Note: the PDK is modified. The flow below ran on ASAP7 with modified .lib files, in which the cells' delays, pin capacitances and power were randomly rescaled. The results are therefore not those of the original ASAP7. The other PDK files (.lef, .gds, wire RC) are unchanged.

==> config.mk <==
export PLATFORM = asap7
export DESIGN_NAME = iir_biquad_mc_flat
export DESIGN_NICKNAME = d
export VERILOG_FILES = /design/src/rtl/iir_biquad_mc_pkg.sv /design/src/rtl/iir_biquad_mc_if.sv /design/src/rtl/iir_biquad_mc_mac.sv /design/src/rtl/iir_biquad_mc.sv /design/src/flat_wrapper.sv
export SDC_FILE = /design/constraint.sdc
export NUM_CORES = 2
export LEC_CHECK = 0
export ABC_AREA = 1
export BUFFER_PORTS_ARGS = -buffer_cell BUFx2_ASAP7_75t_R
export CAP_MARGIN = 30
export CORE_UTILIZATION = 49
export CORNER = WC
export DETAILED_ROUTE_END_ITERATION = 8
export PLACE_DENSITY = 0.78
export SLEW_MARGIN = 40
export SYNTH_ARGS = -nofsm -noshare
export SYNTH_HDL_FRONTEND = slang
export SYNTH_HIERARCHICAL = 1
export SYNTH_MINIMUM_KEEP_SIZE = 0
export SYNTH_SLANG_ARGS = --single-unit
export WC_NLDM_LIB_FILES = /design/modified/asap7sc7p5t_AO_RVT_SS_nldm_211120.lib /design/modified/asap7sc7p5t_INVBUF_RVT_SS_nldm_220122.lib /design/modified/asap7sc7p5t_OA_RVT_SS_nldm_211120.lib /design/modified/asap7sc7p5t_SIMPLE_RVT_SS_nldm_211120.lib /design/modified/asap7sc7p5t_SEQ_RVT_SS_nldm_220123.lib
==> constraint.sdc <==
# times in ps, capacitances in fF
create_clock -name clk -period 2480 [get_ports clk]
set_input_delay 496 -clock clk [delete_from_list [all_inputs] [get_ports clk]]
set_output_delay 496 -clock clk [all_outputs]
set_load 0.5 [all_outputs]
==> src/rtl/iir_biquad_mc_pkg.sv <==
// Shared types and helpers for the multi-channel biquad cascade.
package iir_pkg;

    localparam int unsigned TAP_W = 3;

    localparam logic [TAP_W-1:0] B0 = 3'd0;
    localparam logic [TAP_W-1:0] B1 = 3'd1;
    localparam logic [TAP_W-1:0] B2 = 3'd2;
    localparam logic [TAP_W-1:0] A1 = 3'd3;
    localparam logic [TAP_W-1:0] A2 = 3'd4;

    // Slot order of the per-channel, per-section history words.
    localparam logic [1:0] H_X1 = 2'd0;
    localparam logic [1:0] H_X2 = 2'd1;
    localparam logic [1:0] H_Y1 = 2'd2;
    localparam logic [1:0] H_Y2 = 2'd3;

    typedef enum logic [1:0] {IDLE, MAC, WB, OUT} state_t;

    // Clamp a signed value to the range of a width-bit two's complement word.
    function automatic logic signed [63:0] sat(input logic signed [63:0] value,
                                              input int unsigned width);
        logic signed [63:0] hi;
        logic signed [63:0] lo;
        hi = (64'sd1 <<< (width - 1)) - 64'sd1;
        lo = -(64'sd1 <<< (width - 1));
        if (value > hi)
            sat = hi;
        else if (value < lo)
            sat = lo;
        else
            sat = value;
    endfunction

endpackage

==> src/rtl/iir_biquad_mc_if.sv <==
// Sample, result and configuration signals of the biquad cascade.
interface iir_biquad_mc_if #(
    parameter int unsigned DIN_W  = 12,
    parameter int unsigned DOUT_W = 18,
    parameter int unsigned CW     = 16,
    parameter int unsigned NSEC   = 2,
    parameter int unsigned NCH    = 2
);
    localparam int unsigned CH_W = (NCH > 1) ? $clog2(NCH) : 1;
    localparam int unsigned AW   = $clog2(5 * NSEC);

    logic signed [DIN_W-1:0]  din;
    logic [CH_W-1:0]          din_ch;
    logic                     din_valid;
    logic                     din_ready;
    logic signed [DOUT_W-1:0] dout;
    logic [CH_W-1:0]          dout_ch;
    logic                     dout_valid;
    logic                     cfg_we;
    logic [AW-1:0]            cfg_addr;
    logic signed [CW-1:0]     cfg_data;
    logic                     state_clr;
    logic                     busy;

    modport master (
        output din, din_ch, din_valid, cfg_we, cfg_addr, cfg_data, state_clr,
        input  din_ready, dout, dout_ch, dout_valid, busy
    );

    modport slave (
        input  din, din_ch, din_valid, cfg_we, cfg_addr, cfg_data, state_clr,
        output din_ready, dout, dout_ch, dout_valid, busy
    );
endinterface

==> src/rtl/iir_biquad_mc_mac.sv <==
// Shared signed multiply-accumulate with floor-shift and saturating read-out.
module iir_mac
    import iir_pkg::*;
#(
    parameter int unsigned IW = 18,
    parameter int unsigned CW = 16
) (
    input  logic                 clk,
    input  logic                 rst,
    input  logic                 en,
    input  logic                 clr,
    input  logic                 sub,
    input  logic signed [CW-1:0] coef,
    input  logic signed [IW-1:0] data,
    output logic signed [IW-1:0] y_c
);
    localparam int unsigned PW    = IW + CW;
    localparam int unsigned ACC_W = IW + CW + 3;

    logic signed [PW-1:0]    prod_c;
    logic signed [ACC_W-1:0] term_c;
    logic signed [ACC_W-1:0] base_c;
    logic signed [ACC_W-1:0] acc_q;

    assign prod_c = PW'(coef) * PW'(data);
    assign term_c = ACC_W'(prod_c);
    assign base_c = clr ? '0 : acc_q;

    always_ff @(posedge clk or negedge rst) begin
        if (!rst)
            acc_q <= '0;
        else if (en)
            acc_q <= sub ? (base_c - term_c) : (base_c + term_c);
    end

    // Drop the Q2 fraction bits (arithmetic shift floors) and clamp to IW.
    assign y_c = IW'(sat(64'(acc_q >>> (CW - 2)), IW));

endmodule

==> src/rtl/iir_biquad_mc.sv <==
// Multi-channel cascade of direct-form-I biquads sharing one MAC.
module iir_biquad_mc
    import iir_pkg::*;
#(
    parameter int unsigned DIN_W  = 12,
    parameter int unsigned DOUT_W = 18,
    parameter int unsigned CW     = 16,
    parameter int unsigned NSEC   = 2,
    parameter int unsigned NCH    = 2
) (
    input logic            clk,
    input logic            rst,
    iir_biquad_mc_if.slave bus
);
    localparam int unsigned CH_W  = (NCH > 1) ? $clog2(NCH) : 1;
    localparam int unsigned SEC_W = (NSEC > 1) ? $clog2(NSEC) : 1;
    localparam int unsigned AW    = $clog2(5 * NSEC);
    localparam int unsigned NCOEF = 5 * NSEC;
    localparam logic signed [CW-1:0] COEF_ONE = CW'(2 ** (CW - 2));

    state_t             state_q, state_d;
    logic [SEC_W-1:0]   sec_q, sec_d;
    logic [TAP_W-1:0]   tap_q, tap_d;
    logic               accept_c, mac_en_c, wb_c, out_c, clr_hist_c, cfg_wr_c;

    logic signed [CW-1:0]     coef [NCOEF];
    logic signed [DOUT_W-1:0] hist [NCH][NSEC][4];
    logic signed [DOUT_W-1:0] x_q;
    logic [CH_W-1:0]          ch_q;
    logic                     drop_q;
    logic                     drop_c;
    logic [AW-1:0]            coef_idx_c;
    logic signed [DOUT_W-1:0] opnd_c;
    logic                     neg_c;
    logic signed [DOUT_W-1:0] y_c;

    assign bus.din_ready = (state_q == IDLE) && !bus.state_clr;
    assign bus.busy      = (state_q != IDLE);
    assign drop_c        = 32'(bus.din_ch) >= NCH;
    assign coef_idx_c    = AW'(int'(sec_q) * 5 + int'(tap_q));

    always_ff @(posedge clk or negedge rst) begin
        if (!rst) begin
            state_q <= IDLE;
            sec_q   <= '0;
            tap_q   <= B0;
        end else begin
            state_q <= state_d;
            sec_q   <= sec_d;
            tap_q   <= tap_d;
        end
    end

    always_comb begin
        state_d    = state_q;
        sec_d      = sec_q;
        tap_d      = tap_q;
        accept_c   = 1'b0;
        mac_en_c   = 1'b0;
        wb_c       = 1'b0;
        out_c      = 1'b0;
        clr_hist_c = 1'b0;
        cfg_wr_c   = 1'b0;
        case (state_q)
            IDLE: begin
                cfg_wr_c = bus.cfg_we && (32'(bus.cfg_addr) < 32'(NCOEF));
                // A clear request takes priority over a waiting sample.
                if (bus.state_clr) begin
                    clr_hist_c = 1'b1;
                end else if (bus.din_valid) begin
                    accept_c = 1'b1;
                    state_d  = MAC;
                    sec_d    = '0;
                    tap_d    = B0;
                end
            end
            MAC: begin
                mac_en_c = 1'b1;
                if (tap_q == A2)
                    state_d = WB;
                else
                    tap_d = tap_q + 3'd1;
            end
            WB: begin
                wb_c  = 1'b1;
                tap_d = B0;
                if (sec_q == SEC_W'(NSEC - 1)) begin
                    state_d = OUT;
                end else begin
                    sec_d   = sec_q + SEC_W'(1);
                    state_d = MAC;
                end
            end
            OUT: begin
                out_c   = 1'b1;
                state_d = IDLE;
            end
            default: state_d = IDLE;
        endcase
    end

    // Operand for the current tap; feedback taps are subtracted.
    always_comb begin
        opnd_c = x_q;
        neg_c  = 1'b0;
        case (tap_q)
            B1: opnd_c = hist[ch_q][sec_q][H_X1];
            B2: opnd_c = hist[ch_q][sec_q][H_X2];
            A1: begin
                opnd_c = hist[ch_q][sec_q][H_Y1];
                neg_c  = 1'b1;
            end
            A2: begin
                opnd_c = hist[ch_q][sec_q][H_Y2];
                neg_c  = 1'b1;
            end
            default: opnd_c = x_q;
        endcase
    end

    iir_mac #(.IW(DOUT_W), .CW(CW)) u_mac (
        .clk  (clk),
        .rst  (rst),
        .en   (mac_en_c),
        .clr  (tap_q == B0),
        .sub  (neg_c),
        .coef (coef[coef_idx_c]),
        .data (opnd_c),
        .y_c  (y_c)
    );

    always_ff @(posedge clk or negedge rst) begin
        if (!rst) begin
            x_q            <= '0;
            ch_q           <= '0;
            drop_q         <= 1'b0;
            bus.dout       <= '0;
            bus.dout_ch    <= '0;
            bus.dout_valid <= 1'b0;
            for (int c = 0; c < NCH; c++)
                for (int s = 0; s < NSEC; s++)
                    for (int h = 0; h < 4; h++)
                        hist[c][s][h] <= '0;
            for (int i = 0; i < NCOEF; i++)
                coef[i] <= (i % 5 == 0) ? COEF_ONE : '0;
        end else begin
            bus.dout_valid <= out_c && !drop_q;
            if (accept_c) begin
                x_q    <= DOUT_W'(bus.din);
                drop_q <= drop_c;
                ch_q   <= drop_c ? '0 : bus.din_ch;
            end
            if (clr_hist_c) begin
                for (int c = 0; c < NCH; c++)
                    for (int s = 0; s < NSEC; s++)
                        for (int h = 0; h < 4; h++)
                            hist[c][s][h] <= '0;
            end
            // Section output becomes the next section's input.
            if (wb_c) begin
                x_q <= y_c;
                if (!drop_q) begin
                    hist[ch_q][sec_q][H_X2] <= hist[ch_q][sec_q][H_X1];
                    hist[ch_q][sec_q][H_X1] <= x_q;
                    hist[ch_q][sec_q][H_Y2] <= hist[ch_q][sec_q][H_Y1];
                    hist[ch_q][sec_q][H_Y1] <= y_c;
                end
            end
            if (out_c && !drop_q) begin
                bus.dout    <= x_q;
                bus.dout_ch <= ch_q;
            end
            if (cfg_wr_c)
                coef[bus.cfg_addr] <= bus.cfg_data;
        end
    end

endmodule

==> src/flat_wrapper.sv <==
// flat-port wrapper written by rule: the top's interface ports become plain ports
module iir_biquad_mc_flat import iir_pkg::*;
#(
    parameter int unsigned DIN_W  = 12,
    parameter int unsigned DOUT_W = 18,
    parameter int unsigned CW     = 16,
    parameter int unsigned NSEC   = 2,
    parameter int unsigned NCH    = 2
)
  (clk, rst, bus_din, bus_din_ch, bus_din_valid, bus_cfg_we, bus_cfg_addr, bus_cfg_data, bus_state_clr, bus_din_ready, bus_dout, bus_dout_ch, bus_dout_valid, bus_busy);
  iir_biquad_mc_if #(.DIN_W(DIN_W), .DOUT_W(DOUT_W), .CW(CW), .NSEC(NSEC), .NCH(NCH)) bus_i ();
  input logic clk;
  input logic rst;
  input wire logic [$bits(bus_i.din)-1:0] bus_din;
  input wire logic [$bits(bus_i.din_ch)-1:0] bus_din_ch;
  input wire logic [$bits(bus_i.din_valid)-1:0] bus_din_valid;
  input wire logic [$bits(bus_i.cfg_we)-1:0] bus_cfg_we;
  input wire logic [$bits(bus_i.cfg_addr)-1:0] bus_cfg_addr;
  input wire logic [$bits(bus_i.cfg_data)-1:0] bus_cfg_data;
  input wire logic [$bits(bus_i.state_clr)-1:0] bus_state_clr;
  output wire logic [$bits(bus_i.din_ready)-1:0] bus_din_ready;
  output wire logic [$bits(bus_i.dout)-1:0] bus_dout;
  output wire logic [$bits(bus_i.dout_ch)-1:0] bus_dout_ch;
  output wire logic [$bits(bus_i.dout_valid)-1:0] bus_dout_valid;
  output wire logic [$bits(bus_i.busy)-1:0] bus_busy;
  assign bus_i.din = bus_din;
  assign bus_i.din_ch = bus_din_ch;
  assign bus_i.din_valid = bus_din_valid;
  assign bus_i.cfg_we = bus_cfg_we;
  assign bus_i.cfg_addr = bus_cfg_addr;
  assign bus_i.cfg_data = bus_cfg_data;
  assign bus_i.state_clr = bus_state_clr;
  assign bus_din_ready = bus_i.din_ready;
  assign bus_dout = bus_i.dout;
  assign bus_dout_ch = bus_i.dout_ch;
  assign bus_dout_valid = bus_i.dout_valid;
  assign bus_busy = bus_i.busy;
  iir_biquad_mc #(.DIN_W(DIN_W), .DOUT_W(DOUT_W), .CW(CW), .NSEC(NSEC), .NCH(NCH)) u_core (.clk(clk), .rst(rst), .bus(bus_i));
endmodule
==> asap7_excerpts/config.mk <==
# From asap7/config.mk (excerpt)
# The design's config.mk overrides what is set with ?=.
export DONT_USE_CELLS          = *x1p*_ASAP7* *xp*_ASAP7*
export DONT_USE_CELLS          += SDF* ICG*
export IO_PLACER_H             ?= M4
export IO_PLACER_V             ?= M5
export MIN_ROUTING_LAYER       ?= M2
export MIN_CLK_ROUTING_LAYER   ?= M4
export MAX_ROUTING_LAYER       ?= M7
==> asap7_excerpts/tech.lef <==
# From asap7/lef/asap7_tech_1x_201209.lef (excerpt)
LAYER M1
  TYPE ROUTING ;
  DIRECTION VERTICAL ;
  PITCH 0.036 ;
  WIDTH 0.018 ;
END M1
LAYER M2
  TYPE ROUTING ;
  DIRECTION HORIZONTAL ;
  WIDTH 0.018 ;
  PITCH 0.045 0.036 ;
END M2
LAYER M3
  TYPE ROUTING ;
  DIRECTION VERTICAL ;
  PITCH 0.036 ;
  WIDTH 0.018 ;
END M3
LAYER M4
  TYPE ROUTING ;
  DIRECTION HORIZONTAL ;
  PITCH 0.048 ;
  WIDTH 0.024 ;
END M4
LAYER M5
  TYPE ROUTING ;
  DIRECTION VERTICAL ;
  PITCH 0.048 ;
  WIDTH 0.024 ;
END M5
LAYER M6
  TYPE ROUTING ;
  DIRECTION HORIZONTAL ;
  PITCH 0.064 ;
  WIDTH 0.032 ;
END M6
LAYER M7
  TYPE ROUTING ;
  DIRECTION VERTICAL ;
  PITCH 0.064 ;
  WIDTH 0.032 ;
  TYPE ROUTING ;
  DIRECTION VERTICAL ;
END M7
# From asap7/lef/asap7sc7p5t_28_R_1x_220121a.lef (excerpt)
SITE asap7sc7p5t
  CLASS CORE ;
  SIZE 0.054 BY 0.270 ;
END asap7sc7p5t
==> asap7_excerpts/setRC.tcl <==
# From asap7/setRC.tcl (excerpt)
# Resistance in kohm and capacitance in fF, per um of wire. Final timing uses extracted values instead.
set_layer_rc -layer M2 -resistance 4.62311E-02 -capacitance 1.84542E-01
set_layer_rc -layer M3 -resistance 3.63251E-02 -capacitance 1.53955E-01
set_layer_rc -layer M4 -resistance 2.03083E-02 -capacitance 1.89434E-01
set_layer_rc -layer M5 -resistance 1.93005E-02 -capacitance 1.71593E-01
set_layer_rc -layer M6 -resistance 1.18619E-02 -capacitance 1.76146E-01
set_layer_rc -layer M7 -resistance 1.25311E-02 -capacitance 1.47030E-01
set_wire_rc -signal -resistance 3.23151E-02 -capacitance 1.73323E-01
set_wire_rc -clock -resistance 5.13971E-02 -capacitance 1.44549E-01
==> asap7_excerpts/modified/cells.lib <==
/* modified .lib: these are not the original PDK's values */
/* An excerpt, not the whole library; the values are the modified ones that the flow read. Cells:
   for some kinds of gate, the type with the most instances after synthesis. Some cells of the worst
   setup path after layout are included. Some of that path's arcs have their delay table, with only
   the index points near the path's slews and loads. Where several tables fit an arc's edges, the
   slowest sets its delay; tables that set no delay on this path are left out. The other tables are
   samples, cut to their first index points. Units and nominal conditions, the same in each file,
   are given once. Everything else is left out. */
/* /design/modified/asap7sc7p5t_AO_RVT_SS_nldm_211120.lib (modified) */
library (asap7sc7p5t_AO_RVT_SS_nldm_211120) {
  delay_model : table_lookup;
  capacitive_load_unit (1,ff);
  leakage_power_unit : "1pW";
  time_unit : "1ps";
  voltage_unit : "1V";
  nom_voltage : 0.63;
  lu_table_template (delay_template_7x7_x1) {
    variable_1 : input_net_transition;
    variable_2 : total_output_net_capacitance;
  }
  cell (AO21x1_ASAP7_75t_R) {
    area : 0.08748;
    leakage_power () {
      value : 925.431;
    }
    pin (Y) {
      direction : output;
      function : "(A1 * A2) + (B)";
      max_capacitance : 46.08;
    }
    pin (A1) {
      direction : input;
      capacitance : 0.38588;
      rise_capacitance : 0.38588;
      fall_capacitance : 0.380295;
    }
    pin (A2) {
      direction : input;
      capacitance : 0.396189;
      rise_capacitance : 0.39601;
      fall_capacitance : 0.396189;
    }
    pin (B) {
      direction : input;
      capacitance : 0.396856;
      rise_capacitance : 0.394006;
      fall_capacitance : 0.396856;
    }
  }
  cell (AOI21x1_ASAP7_75t_R) {
    area : 0.11664;
    pin (Y) {
      direction : output;
      function : "(!A1 * !B) + (!A2 * !B)";
      max_capacitance : 23.04;
      timing () {
        related_pin : "B";
        timing_sense : negative_unate;
        timing_type : combinational;
        when : "(A1 * !A2)";
        cell_fall (delay_template_7x7_x1) {
          index_1 ("5, 10, 20");
          index_2 ("0.72, 1.44");
          values ( \
            "6.70766, 8.80658", \
            "8.09655, 10.1439", \
            "10.666, 12.9932" \
          );
        }
      }
    }
    pin (A1) {
      direction : input;
      capacitance : 0.772088;
      rise_capacitance : 0.765607;
      fall_capacitance : 0.772088;
    }
    pin (A2) {
      direction : input;
      capacitance : 0.664014;
      rise_capacitance : 0.664014;
      fall_capacitance : 0.662327;
    }
    pin (B) {
      direction : input;
      capacitance : 0.799762;
      rise_capacitance : 0.799762;
      fall_capacitance : 0.79818;
    }
  }
}
/* /design/modified/asap7sc7p5t_INVBUF_RVT_SS_nldm_220122.lib (modified) */
library (asap7sc7p5t_INVBUF_RVT_SS_nldm_211120) {
  lu_table_template (delay_template_7x7_x1) {
    variable_1 : input_net_transition;
    variable_2 : total_output_net_capacitance;
  }
  power_lut_template (power_template_7x7_x1) {
    variable_1 : input_transition_time;
    variable_2 : total_output_net_capacitance;
  }
  cell (BUFx2_ASAP7_75t_R) {
    area : 0.0729;
    leakage_power () {
      value : 1188.12;
    }
    pin (Y) {
      direction : output;
      function : "A";
      max_capacitance : 92.16;
      internal_power () {
        related_pin : "A";
        rise_power (power_template_7x7_x1) {
          index_1 ("5, 10, 20");
          index_2 ("1.44, 2.88, 5.76");
          values ( \
            "0.157474, 0.164647, 0.17026", \
            "0.155297, 0.162229, 0.167902", \
            "0.150507, 0.156382, 0.162371" \
          );
        }
      }
    }
    pin (A) {
      direction : input;
      capacitance : 0.37481;
      rise_capacitance : 0.37481;
      fall_capacitance : 0.374718;
    }
  }
  cell (BUFx3_ASAP7_75t_R) {
    area : 0.08748;
    pin (Y) {
      direction : output;
      function : "A";
      max_capacitance : 92.16;
      timing () {
        related_pin : "A";
        timing_sense : positive_unate;
        timing_type : combinational;
        cell_rise (delay_template_7x7_x1) {
          index_1 ("10, 20, 40");
          index_2 ("11.52, 23.04, 46.08, 92.16");
          values ( \
            "25.1104, 38.507, 65.1548, 118.353", \
            "27.1191, 40.5172, 67.1674, 120.369", \
            "30.7421, 44.1583, 70.8156, 124.021" \
          );
        }
      }
    }
    pin (A) {
      direction : input;
      capacitance : 0.434903;
      rise_capacitance : 0.434865;
      fall_capacitance : 0.434903;
    }
  }
  cell (INVx1_ASAP7_75t_R) {
    area : 0.04374;
    leakage_power () {
      value : 615.227;
    }
    pin (Y) {
      direction : output;
      function : "!A";
      max_capacitance : 46.08;
      timing () {
        related_pin : "A";
        timing_sense : negative_unate;
        timing_type : combinational;
        cell_rise (delay_template_7x7_x1) {
          index_1 ("10, 20");
          index_2 ("11.52, 23.04");
          values ( \
            "74.4171, 142.113", \
            "77.7268, 145.467" \
          );
        }
      }
    }
    pin (A) {
      direction : input;
      capacitance : 0.503526;
      rise_capacitance : 0.503526;
      fall_capacitance : 0.502957;
    }
  }
}
/* /design/modified/asap7sc7p5t_OA_RVT_SS_nldm_211120.lib (modified) */
library (asap7sc7p5t_OA_RVT_SS_nldm_211120) {
  lu_table_template (delay_template_7x7_x1) {
    variable_1 : input_net_transition;
    variable_2 : total_output_net_capacitance;
  }
  cell (OAI21x1_ASAP7_75t_R) {
    area : 0.11664;
    pin (Y) {
      direction : output;
      function : "(!A1 * !A2) + (!B)";
      max_capacitance : 46.08;
      timing () {
        related_pin : "A1";
        timing_sense : negative_unate;
        timing_type : combinational;
        cell_fall (delay_template_7x7_x1) {
          index_1 ("20, 40");
          index_2 ("1.44, 2.88");
          values ( \
            "16.8452, 22.896", \
            "20.764, 27.6476" \
          );
        }
      }
    }
    pin (A1) {
      direction : input;
      capacitance : 0.688921;
      rise_capacitance : 0.688921;
      fall_capacitance : 0.682382;
    }
    pin (A2) {
      direction : input;
      capacitance : 0.585826;
      rise_capacitance : 0.585826;
      fall_capacitance : 0.584574;
    }
    pin (B) {
      direction : input;
      capacitance : 0.782265;
      rise_capacitance : 0.781649;
      fall_capacitance : 0.782265;
    }
  }
  cell (OAI22x1_ASAP7_75t_R) {
    area : 0.1458;
    leakage_power () {
      value : 2144.13;
    }
    pin (Y) {
      direction : output;
      function : "(!A1 * !A2) + (!B1 * !B2)";
      max_capacitance : 46.08;
    }
    pin (A1) {
      direction : input;
      capacitance : 0.66087;
      rise_capacitance : 0.655594;
      fall_capacitance : 0.66087;
    }
    pin (A2) {
      direction : input;
      capacitance : 0.753609;
      rise_capacitance : 0.753609;
      fall_capacitance : 0.752263;
    }
    pin (B1) {
      direction : input;
      capacitance : 0.603117;
      rise_capacitance : 0.603117;
      fall_capacitance : 0.601436;
    }
    pin (B2) {
      direction : input;
      capacitance : 0.695775;
      rise_capacitance : 0.695775;
      fall_capacitance : 0.688378;
    }
  }
}
/* /design/modified/asap7sc7p5t_SIMPLE_RVT_SS_nldm_211120.lib (modified) */
library (asap7sc7p5t_SIMPLE_RVT_SS_nldm_211120) {
  lu_table_template (delay_template_7x7_x1) {
    variable_1 : input_net_transition;
    variable_2 : total_output_net_capacitance;
  }
  power_lut_template (power_template_7x7_x1) {
    variable_1 : input_transition_time;
    variable_2 : total_output_net_capacitance;
  }
  cell (AND2x2_ASAP7_75t_R) {
    area : 0.08748;
    leakage_power () {
      value : 1919.69;
    }
    pin (Y) {
      direction : output;
      function : "(A * B)";
      max_capacitance : 92.16;
      timing () {
        related_pin : "A";
        timing_sense : positive_unate;
        timing_type : combinational;
        cell_rise (delay_template_7x7_x1) {
          index_1 ("160, 320");
          index_2 ("1.44, 2.88");
          values ( \
            "36.0448, 40.016", \
            "45.2252, 49.5626" \
          );
        }
      }
    }
    pin (A) {
      direction : input;
      capacitance : 0.299822;
      rise_capacitance : 0.299822;
      fall_capacitance : 0.292893;
    }
    pin (B) {
      direction : input;
      capacitance : 0.32856;
      rise_capacitance : 0.328225;
      fall_capacitance : 0.32856;
    }
  }
  cell (FAx1_ASAP7_75t_R) {
    area : 0.20412;
    leakage_power () {
      value : 1523.26;
    }
    pin (CON) {
      direction : output;
      function : "(!A * !B) + (!A * !CI) + (!B * !CI)";
      max_capacitance : 46.08;
      internal_power () {
        related_pin : "CI";
        when : "(!A * B)";
        rise_power (power_template_7x7_x1) {
          index_1 ("5, 10, 20");
          index_2 ("0.72, 1.44");
          values ( \
            "0.298536, 0.299599", \
            "0.296716, 0.298553", \
            "0.292094, 0.294381" \
          );
        }
      }
    }
    pin (SN) {
      direction : output;
      function : "(A * B * !CI) + (A * !B * CI) + (!A * B * CI) + (!A * !B * !CI)";
      max_capacitance : 46.08;
      timing () {
        related_pin : "B";
        timing_sense : non_unate;
        timing_type : combinational;
        cell_fall (delay_template_7x7_x1) {
          index_1 ("10, 20");
          index_2 ("2.88, 5.76, 11.52");
          values ( \
            "114.634, 194.358, 353.456", \
            "117.424, 197.115, 356.33" \
          );
        }
      }
    }
    pin (A) {
      direction : input;
      capacitance : 1.54691;
      rise_capacitance : 1.54691;
      fall_capacitance : 1.54387;
    }
    pin (B) {
      direction : input;
      capacitance : 1.69259;
      rise_capacitance : 1.69165;
      fall_capacitance : 1.69259;
    }
    pin (CI) {
      direction : input;
      capacitance : 1.28441;
      rise_capacitance : 1.28018;
      fall_capacitance : 1.28441;
    }
  }
  cell (NAND2x1_ASAP7_75t_R) {
    area : 0.08748;
    leakage_power () {
      value : 1101.49;
    }
    pin (Y) {
      direction : output;
      function : "(!A) + (!B)";
      max_capacitance : 46.08;
      timing () {
        related_pin : "A";
        timing_sense : negative_unate;
        timing_type : combinational;
        cell_rise (delay_template_7x7_x1) {
          index_1 ("5, 10, 20");
          index_2 ("0.72, 1.44");
          values ( \
            "13.5866, 17.8947", \
            "15.079, 19.4241", \
            "18.29, 22.6087" \
          );
        }
      }
    }
    pin (A) {
      direction : input;
      capacitance : 0.619682;
      rise_capacitance : 0.619682;
      fall_capacitance : 0.597921;
    }
    pin (B) {
      direction : input;
      capacitance : 0.619377;
      rise_capacitance : 0.619316;
      fall_capacitance : 0.619377;
    }
  }
  cell (NOR2x1_ASAP7_75t_R) {
    area : 0.08748;
    leakage_power () {
      value : 987.347;
    }
    pin (Y) {
      direction : output;
      function : "(!A * !B)";
      max_capacitance : 46.08;
      timing () {
        related_pin : "B";
        timing_sense : negative_unate;
        timing_type : combinational;
        cell_rise (delay_template_7x7_x1) {
          index_1 ("20, 40");
          index_2 ("11.52, 23.04");
          values ( \
            "71.8112, 133.24", \
            "77.2188, 138.54" \
          );
        }
      }
    }
    pin (A) {
      direction : input;
      capacitance : 0.799174;
      rise_capacitance : 0.776128;
      fall_capacitance : 0.799174;
    }
    pin (B) {
      direction : input;
      capacitance : 0.812306;
      rise_capacitance : 0.812306;
      fall_capacitance : 0.810841;
    }
  }
  cell (OR3x1_ASAP7_75t_R) {
    area : 0.08748;
    leakage_power () {
      value : 1033.5;
    }
    pin (Y) {
      direction : output;
      function : "(A) + (B) + (C)";
      max_capacitance : 46.08;
      timing () {
        related_pin : "A";
        timing_sense : positive_unate;
        timing_type : combinational;
        cell_rise (delay_template_7x7_x1) {
          index_1 ("5, 10, 20");
          index_2 ("0.72, 1.44, 2.88");
          values ( \
            "16.5557, 20.7498, 28.7867", \
            "18.0566, 22.2713, 30.346", \
            "21.0497, 25.2421, 33.2251" \
          );
        }
      }
    }
    pin (A) {
      direction : input;
      capacitance : 0.362458;
      rise_capacitance : 0.362458;
      fall_capacitance : 0.36197;
    }
    pin (B) {
      direction : input;
      capacitance : 0.337196;
      rise_capacitance : 0.332844;
      fall_capacitance : 0.337196;
    }
    pin (C) {
      direction : input;
      capacitance : 0.33754;
      rise_capacitance : 0.331643;
      fall_capacitance : 0.33754;
    }
  }
  cell (TIEHIx1_ASAP7_75t_R) {
    area : 0.04374;
    leakage_power () {
      value : 0.744823;
    }
    pin (H) {
      direction : output;
      function : "1";
    }
  }
  cell (XOR2x2_ASAP7_75t_R) {
    area : 0.16038;
    leakage_power () {
      value : 3456.11;
    }
    pin (Y) {
      direction : output;
      function : "(A * !B) + (!A * B)";
      max_capacitance : 92.16;
      timing () {
        related_pin : "A";
        timing_sense : positive_unate;
        timing_type : combinational;
        when : "!B";
        cell_fall (delay_template_7x7_x1) {
          index_1 ("10, 20, 40");
          index_2 ("1.44, 2.88");
          values ( \
            "25.4935, 28.9477", \
            "27.2525, 30.7059", \
            "31.2551, 34.669" \
          );
        }
      }
    }
    pin (A) {
      direction : input;
      capacitance : 0.677804;
      rise_capacitance : 0.626806;
      fall_capacitance : 0.677804;
    }
    pin (B) {
      direction : input;
      capacitance : 0.720925;
      rise_capacitance : 0.720925;
      fall_capacitance : 0.714522;
    }
  }
}
/* /design/modified/asap7sc7p5t_SEQ_RVT_SS_nldm_220123.lib (modified) */
library (asap7sc7p5t_SEQ_RVT_SS_nldm_220123) {
  lu_table_template (delay_template_7x7) {
    variable_1 : input_net_transition;
    variable_2 : total_output_net_capacitance;
  }
  power_lut_template (passive_power_template_7x1) {
    variable_1 : input_transition_time;
  }
  cell (DFFASRHQNx1_ASAP7_75t_R) {
    area : 0.37908;
    leakage_power () {
      value : 2722.99;
    }
    pin (QN) {
      direction : output;
      function : "IQN";
      max_capacitance : 46.08;
      timing () {
        related_pin : "CLK";
        timing_sense : non_unate;
        timing_type : rising_edge;
        cell_rise (delay_template_7x7) {
          index_1 ("5, 10, 20");
          index_2 ("5.76, 11.52");
          values ( \
            "84.7307, 112.274", \
            "86.0456, 113.591", \
            "88.6925, 116.235" \
          );
        }
      }
    }
    pin (CLK) {
      direction : input;
      capacitance : 0.373225;
      rise_capacitance : 0.373225;
      fall_capacitance : 0.372721;
      internal_power () {
        when : "(!D * !RESETN * !SETN * !QN)";
        rise_power (passive_power_template_7x1) {
          index_1 ("5, 10, 20");
          values ( \
            "0.278071, 0.276012, 0.27275" \
          );
        }
      }
    }
    pin (D) {
      direction : input;
      capacitance : 0.453917;
      rise_capacitance : 0.453917;
      fall_capacitance : 0.448656;
    }
    pin (RESETN) {
      direction : input;
      capacitance : 0.605461;
      rise_capacitance : 0.605461;
      fall_capacitance : 0.602917;
    }
    pin (SETN) {
      direction : input;
      capacitance : 0.882713;
      rise_capacitance : 0.882713;
      fall_capacitance : 0.882274;
    }
    ff (IQN,IQNN) {
      clear : "!SETN";
      clocked_on : "CLK";
      next_state : "!D";
      preset : "!RESETN";
    }
  }
}
# results with the modified .lib
* Use of the excerpt's cells after synthesis
** Instances and area
- INVx1 :: count 824, area of all instances 36.042 µm²
- BUFx2 :: count 633, area of all instances 46.146 µm²
- DFFASRHQNx1 :: count 530, area of all instances 200.912 µm²
- NOR2x1 :: count 469, area of all instances 41.028 µm²
- AND2x2 :: count 465, area of all instances 40.678 µm²
- AO21x1 :: count 294, area of all instances 25.719 µm²
- FAx1 :: count 264, area of all instances 53.888 µm²
- AOI21x1 :: count 231, area of all instances 26.944 µm²
- NAND2x1 :: count 224, area of all instances 19.596 µm²
- OAI22x1 :: count 215, area of all instances 31.347 µm²
- XOR2x2 :: count 198, area of all instances 31.755 µm²
- OAI21x1 :: count 144, area of all instances 16.796 µm²
- OR3x1 :: count 24, area of all instances 2.100 µm²
- BUFx3 :: count 19, area of all instances 1.662 µm²
- TIEHIx1 :: count 2, area of all instances 0.087 µm²
- types not in the excerpt (25) :: count 518, area of all instances 64.050 µm²
- total :: count 5054, area of all instances 638.750 µm²

* Worst setup path after layout, arc by arc
Loads are pin plus wire capacitance. Wire resistance can move a delay away from a plain table lookup.
** Start of the path
- Kind :: flip-flop to flip-flop
- Clock arrival at the launching flip-flop :: 65.9 ps
** Arc by arc
- DFFASRHQNx1 :: timing arc CLK -> QN, transitions rise -> rise, wire delay to the input 0.0 ps, input slew 9.6 ps, load capacitance 8.10 fF, cell delay 96.4 ps, output arrival 162.3 ps
- NAND2x1 :: timing arc B -> Y, transitions rise -> fall, wire delay to the input 1.3 ps, input slew 98.0 ps, load capacitance 1.30 fF, cell delay 26.9 ps, output arrival 190.5 ps
- NOR2x1 :: timing arc B -> Y, transitions fall -> rise, wire delay to the input 0.1 ps, input slew 31.7 ps, load capacitance 14.09 fF, cell delay 87.0 ps, output arrival 277.6 ps
- INVx1 :: timing arc A -> Y, transitions rise -> fall, wire delay to the input 3.1 ps, input slew 180.4 ps, load capacitance 6.19 fF, cell delay 83.7 ps, output arrival 364.4 ps
- NAND2x2 :: timing arc A -> Y, transitions fall -> rise, wire delay to the input 1.1 ps, input slew 96.4 ps, load capacitance 0.54 fF, cell delay 30.4 ps, output arrival 395.8 ps
- BUFx3 :: timing arc A -> Y, transitions rise -> rise, wire delay to the input 0.0 ps, input slew 31.4 ps, load capacitance 28.52 fF, cell delay 40.3 ps, output arrival 436.1 ps
- AND2x2 :: timing arc B -> Y, transitions rise -> rise, wire delay to the input 4.1 ps, input slew 86.6 ps, load capacitance 13.53 fF, cell delay 54.2 ps, output arrival 494.4 ps
- AND2x2 :: timing arc B -> Y, transitions rise -> rise, wire delay to the input 9.4 ps, input slew 78.9 ps, load capacitance 0.93 fF, cell delay 29.9 ps, output arrival 533.7 ps
- AOI21x1 :: timing arc B -> Y, transitions rise -> fall, wire delay to the input 0.1 ps, input slew 11.0 ps, load capacitance 1.11 fF, cell delay 9.5 ps, output arrival 543.3 ps
- INVx1 :: timing arc A -> Y, transitions fall -> rise, wire delay to the input 0.2 ps, input slew 17.1 ps, load capacitance 12.80 fF, cell delay 81.7 ps, output arrival 625.1 ps
- AND2x2 :: timing arc A -> Y, transitions rise -> rise, wire delay to the input 4.8 ps, input slew 181.9 ps, load capacitance 2.29 fF, cell delay 39.6 ps, output arrival 669.5 ps
- FAx1 :: timing arc B -> SN, transitions rise -> fall, wire delay to the input 0.2 ps, input slew 18.6 ps, load capacitance 3.06 fF, cell delay 121.1 ps, output arrival 790.8 ps
- (+20 left out)
- XOR2x2 :: timing arc A -> Y, transitions fall -> rise, wire delay to the input 0.1 ps, input slew 34.4 ps, load capacitance 0.66 fF, cell delay 33.3 ps, output arrival 1596.3 ps
- NAND2x1 :: timing arc B -> Y, transitions rise -> fall, wire delay to the input 0.0 ps, input slew 9.0 ps, load capacitance 2.83 fF, cell delay 17.6 ps, output arrival 1613.9 ps
- AND2x2 :: timing arc A -> Y, transitions fall -> fall, wire delay to the input 0.3 ps, input slew 32.1 ps, load capacitance 2.08 fF, cell delay 26.9 ps, output arrival 1641.2 ps
- AND2x2 :: timing arc A -> Y, transitions fall -> fall, wire delay to the input 0.2 ps, input slew 12.3 ps, load capacitance 1.75 fF, cell delay 21.5 ps, output arrival 1662.8 ps
- NAND2x1 :: timing arc A -> Y, transitions fall -> rise, wire delay to the input 0.2 ps, input slew 11.2 ps, load capacitance 1.05 fF, cell delay 17.4 ps, output arrival 1680.5 ps
- OAI21x1 :: timing arc A1 -> Y, transitions rise -> fall, wire delay to the input 0.1 ps, input slew 22.5 ps, load capacitance 1.94 fF, cell delay 19.4 ps, output arrival 1700.0 ps
- AOI21x1 :: timing arc A2 -> Y, transitions fall -> rise, wire delay to the input 0.2 ps, input slew 25.0 ps, load capacitance 1.63 fF, cell delay 19.3 ps, output arrival 1719.5 ps
- INVx1 :: timing arc A -> Y, transitions rise -> fall, wire delay to the input 0.2 ps, input slew 26.3 ps, load capacitance 1.31 fF, cell delay 16.9 ps, output arrival 1736.6 ps
- NAND2x1 :: timing arc B -> Y, transitions fall -> rise, wire delay to the input 0.2 ps, input slew 18.2 ps, load capacitance 0.74 fF, cell delay 15.3 ps, output arrival 1752.1 ps
- NAND2x1 :: timing arc B -> Y, transitions rise -> fall, wire delay to the input 0.1 ps, input slew 19.2 ps, load capacitance 0.83 fF, cell delay 12.6 ps, output arrival 1764.7 ps
- XOR2x2 :: timing arc A -> Y, transitions fall -> fall, wire delay to the input 0.1 ps, input slew 13.1 ps, load capacitance 0.73 fF, cell delay 24.3 ps, output arrival 1789.1 ps
- AOI21x1 :: timing arc A2 -> Y, transitions fall -> rise, wire delay to the input 0.1 ps, input slew 9.3 ps, load capacitance 0.71 fF, cell delay 12.0 ps, output arrival 1801.1 ps
** At the end point
- Arrival :: 1801.2 ps
- Required time :: 2521.9 ps
- Slack :: 720.7 ps

# results with the modified .lib
==> results.txt <==
- Setup repair after global routing missed its margin: false
- Fraction of the cycle the final worst path needs: 70.9%
* Critical path startpoint category: flip-flop
* Detailed Place HPWL: 9.51 mm
- In this run the worst path has a maximum fanout of 33.
- Total number of H-tree levels: 2
- For the pin with the worst max-slew slack, the measured transition is 189 ps.
* Critical path data required time: 2522 ps
* Share of flip-flops with an asynchronous set or reset: 100%
* I/O Buffers: a little under 60
- DFFASRHQNx1 takes more of the synthesized area than any other cell.
* Number of I/O pins: 60
* Initial standard-cell utilization of the core: 49.3%
- Gate count of the mapped netlist: roughly 5100
* Die span in x: 38.1 um
* Placement Rows: 133
- The netlist uses 40 different library cells.
- Dividing the detail-routed wire length by the instance count gives 2.53 um.
- Number of violations reported at the end of detailed-routing iteration 0: 962
- Yosys attributes the largest share of cell area to DFFASRHQNx1 (31%), FAx1 (8.4%), BUFx2 (7.2%), NOR2x1 (6.4%), AND2x2 (6.4%).
- TritonCTS built the clock tree.
- The synthesized design contains 530 register bits.
- Pin count of the biggest net entering global routing: ~130
- On the final layout, the worst clock skew is 9.84 ps.
- Once the clock tree was built, the resizer swapped 0 gates to a different size.
- Total GRT Usage: 11.4%
* First drt pass iteration count: 4
- Final worst path period need: 1759 ps
* Placeable core region: ~0.0013 sq mm
- Number of buffers inserted by hold repair at cts: 0
* Commonest cells after routing, fill and taps aside: INVx1 (822), DFFASRHQNx1 (530), TIEHIx1 (530)
- For this design, the slowest cell found on the critical path is FAx1.
- Kind of cell with the highest combined delay on the critical path: simple AND/OR/NAND/NOR gates
* Overall routed net length: approximately 14 mm
* Warning count from the yosys run: 34
- Routed signal wires occupy layers up through M6.
- The tree built by TritonCTS fans out to 530 sinks.
- Chip Height: 38.1 um
* Setup tns final: 0 ps
- HP Class: flip-flop to flip-flop
- Dividing the detail-routed via count by the number of cells gives 7.68.
* Number of antenna-violating nets in the routed design: 0
* Share of the synthesized area in the top cell type: a little under a third
- STA classifies the critical path endpoint as a flip-flop.
- Dominant register cell in the synthesized netlist: DFFASRHQNx1
* Vias after detailed routing: 41800
- The number of antenna diodes in the final layout is 0.
- Slowest Stage Delay on Critical Path: roughly 130 ps
- Layout overhead on the synthesized area: 1.78%
* Total global routing overflow: 0
- Arrival @ worst endpoint: 1801 ps
- Routability-driven placement finished with a final weighted congestion of 0.601.
* M4 wire length: approximately 2 mm
- The layout has 6212 filler cells.
- Root Buffer: BUFx8
- Maximum clock rate: 0.568 GHz
* M2 Routed Length: 4.25 mm
* Clock Pin Slew Worst Setup and Hold Paths: 11 ps
* Drc violations: 0
* Buf+Inv Stages, Crit Path: 8
- Most frequent standard cell in the layout excluding fill and tap cells: INVx1
* Max-slew violations: 0
- Share of synthesized area occupied by flip-flops and latches: a little under a third
* Via count of the first global-routing pass: 38600
- Cell area after technology mapping: between 600 and 700 sq um
- The hold violation total from the final report is 0.
* Latest clock arrival within the worst-skew pair: 70 ps
- By startpoint and endpoint, the worst setup path is classified as flip-flop to flip-flop.
- Total Die Area: 0.00145 sq mm
- Number of setup violations in the final report: 0
- Wire segments on M3 add up to 7.24 mm in the final route.
* First-pass GRT wire length: 21.2 mm
- Most used cell along the critical path: INVx1
- Run status: completed
- Ratio of cells with drive above 1 in the final layout: 20.3%
- Avg Inst Size Synth: between 0.1 and 0.15 sq um
- Nets: 5389
- Max-cap violations in this run came to 0.
- Clock Tree Buf Depth: 3
* # Post-CTS Setup Buffers: 0
* CTS buffer count: 38
* Worst slew margin: roughly two fifths
-- worst paths after layout --
path | from | endpoint | slack, ps | cells past startpoint
max | u_core/tap_q[0] | u_core/u_mac/acc_q[35] | 721 | 43
min | u_core/hist[203] | u_core/hist[203] | 54 | 1
max reg2reg | u_core/tap_q[0] | u_core/u_mac/acc_q[35] | 721 | 43
min reg2reg | u_core/hist[203] | u_core/hist[203] | 54 | 1
max in group asynchronous | rst | u_core/coef[78] | 1833 | 4
min in group asynchronous | rst | u_core/hist[262] | 433 | 2
-- layer usage --
layer / vias up / global-route usage (%)
M7: - / 0
M6: 0 / 0
M5: 2 / 1.55
M4: 222 / 2.82
M3: 3451 / 25.0
M2: 23700 / 26.1
M1: 14500 / -
-- state kept, by name (all words and copies together) (netlist names) --
name / count
u_core/coef: 160
u_core/hist: 288
u_core/bus.dout_valid: 1
u_core/bus.dout_ch: 1
u_core/ch_q: 1
u_core/state_q: 2
u_core/tap_q: 3
u_core/bus.dout: 18
u_core/u_mac/acc_q: 37
u_core/sec_q: 1
u_core/x_q: 18
-- logic make-up (layout without fill, tap and decap cells) --
logic type	after synthesis	in the layout	synth area share (%)
xor gates and xnor gates	253	253	6.37
adders and majority gates	285	285	8.87
DFF	530	530	31.5
and+or+nand+nor	1331	1331	18.5
other	2	530	0.0137
AOI/OAI and AO/OA	1131	1131	20.9
buffers and inverters	1522	1056	13.8
-- area by class of cell --
cell class | instances | area [sq um] | share of cell area, %
Tap cell | 333 | 9.71 | 1.49
Multi-Input combinational cell | 3000 | 349 | 53.8
Clock inverter | 15 | 2.26 | 0.348
Clock buffer | 54 | 12.9 | 1.99
Tie cell | 530 | 23.2 | 3.57
Timing Repair Buffer | 137 | 13.9 | 2.14
Sequential cell | 530 | 201 | 30.9
Inverter | 850 | 37.7 | 5.79
-- metrics by stage --
| stage | area, sq um | hold WS (ps) | utilization, % | instances | worst slack, ps |
|---|---|---|---|---|---|
| floorplan | 662 | 52.0 | - | 5582 | 1130 |
| global placement | 629 | 53.9 | 48.6 | 5347 | 769 |
| detailed placement | 632 | 54.3 | 48.8 | 5363 | 750 |
| CTS | 647 | 54.3 | 49.9 | 5432 | 743 |
| global route | 650 | 55.4 | 50.2 | 5449 | 649 |
| finish | 650 | 54.0 | 50.2 | 5449 | 721 |
-- synth_stat cells (144+ instances only) --
cell	count
FAx1	264
AND2x2	465
DFFASRHQNx1	530
INVx1	824
OAI21x1	144
NOR2x1	469
OAI22x1	215
XOR2x2	198
AO21x1	294
NAND2x1	224
AOI21x1	231
BUFx2	633
Power is left out: the tool's default activity adds up to more than one toggle a clock period on the data nets, which glitch-free logic cannot reach.
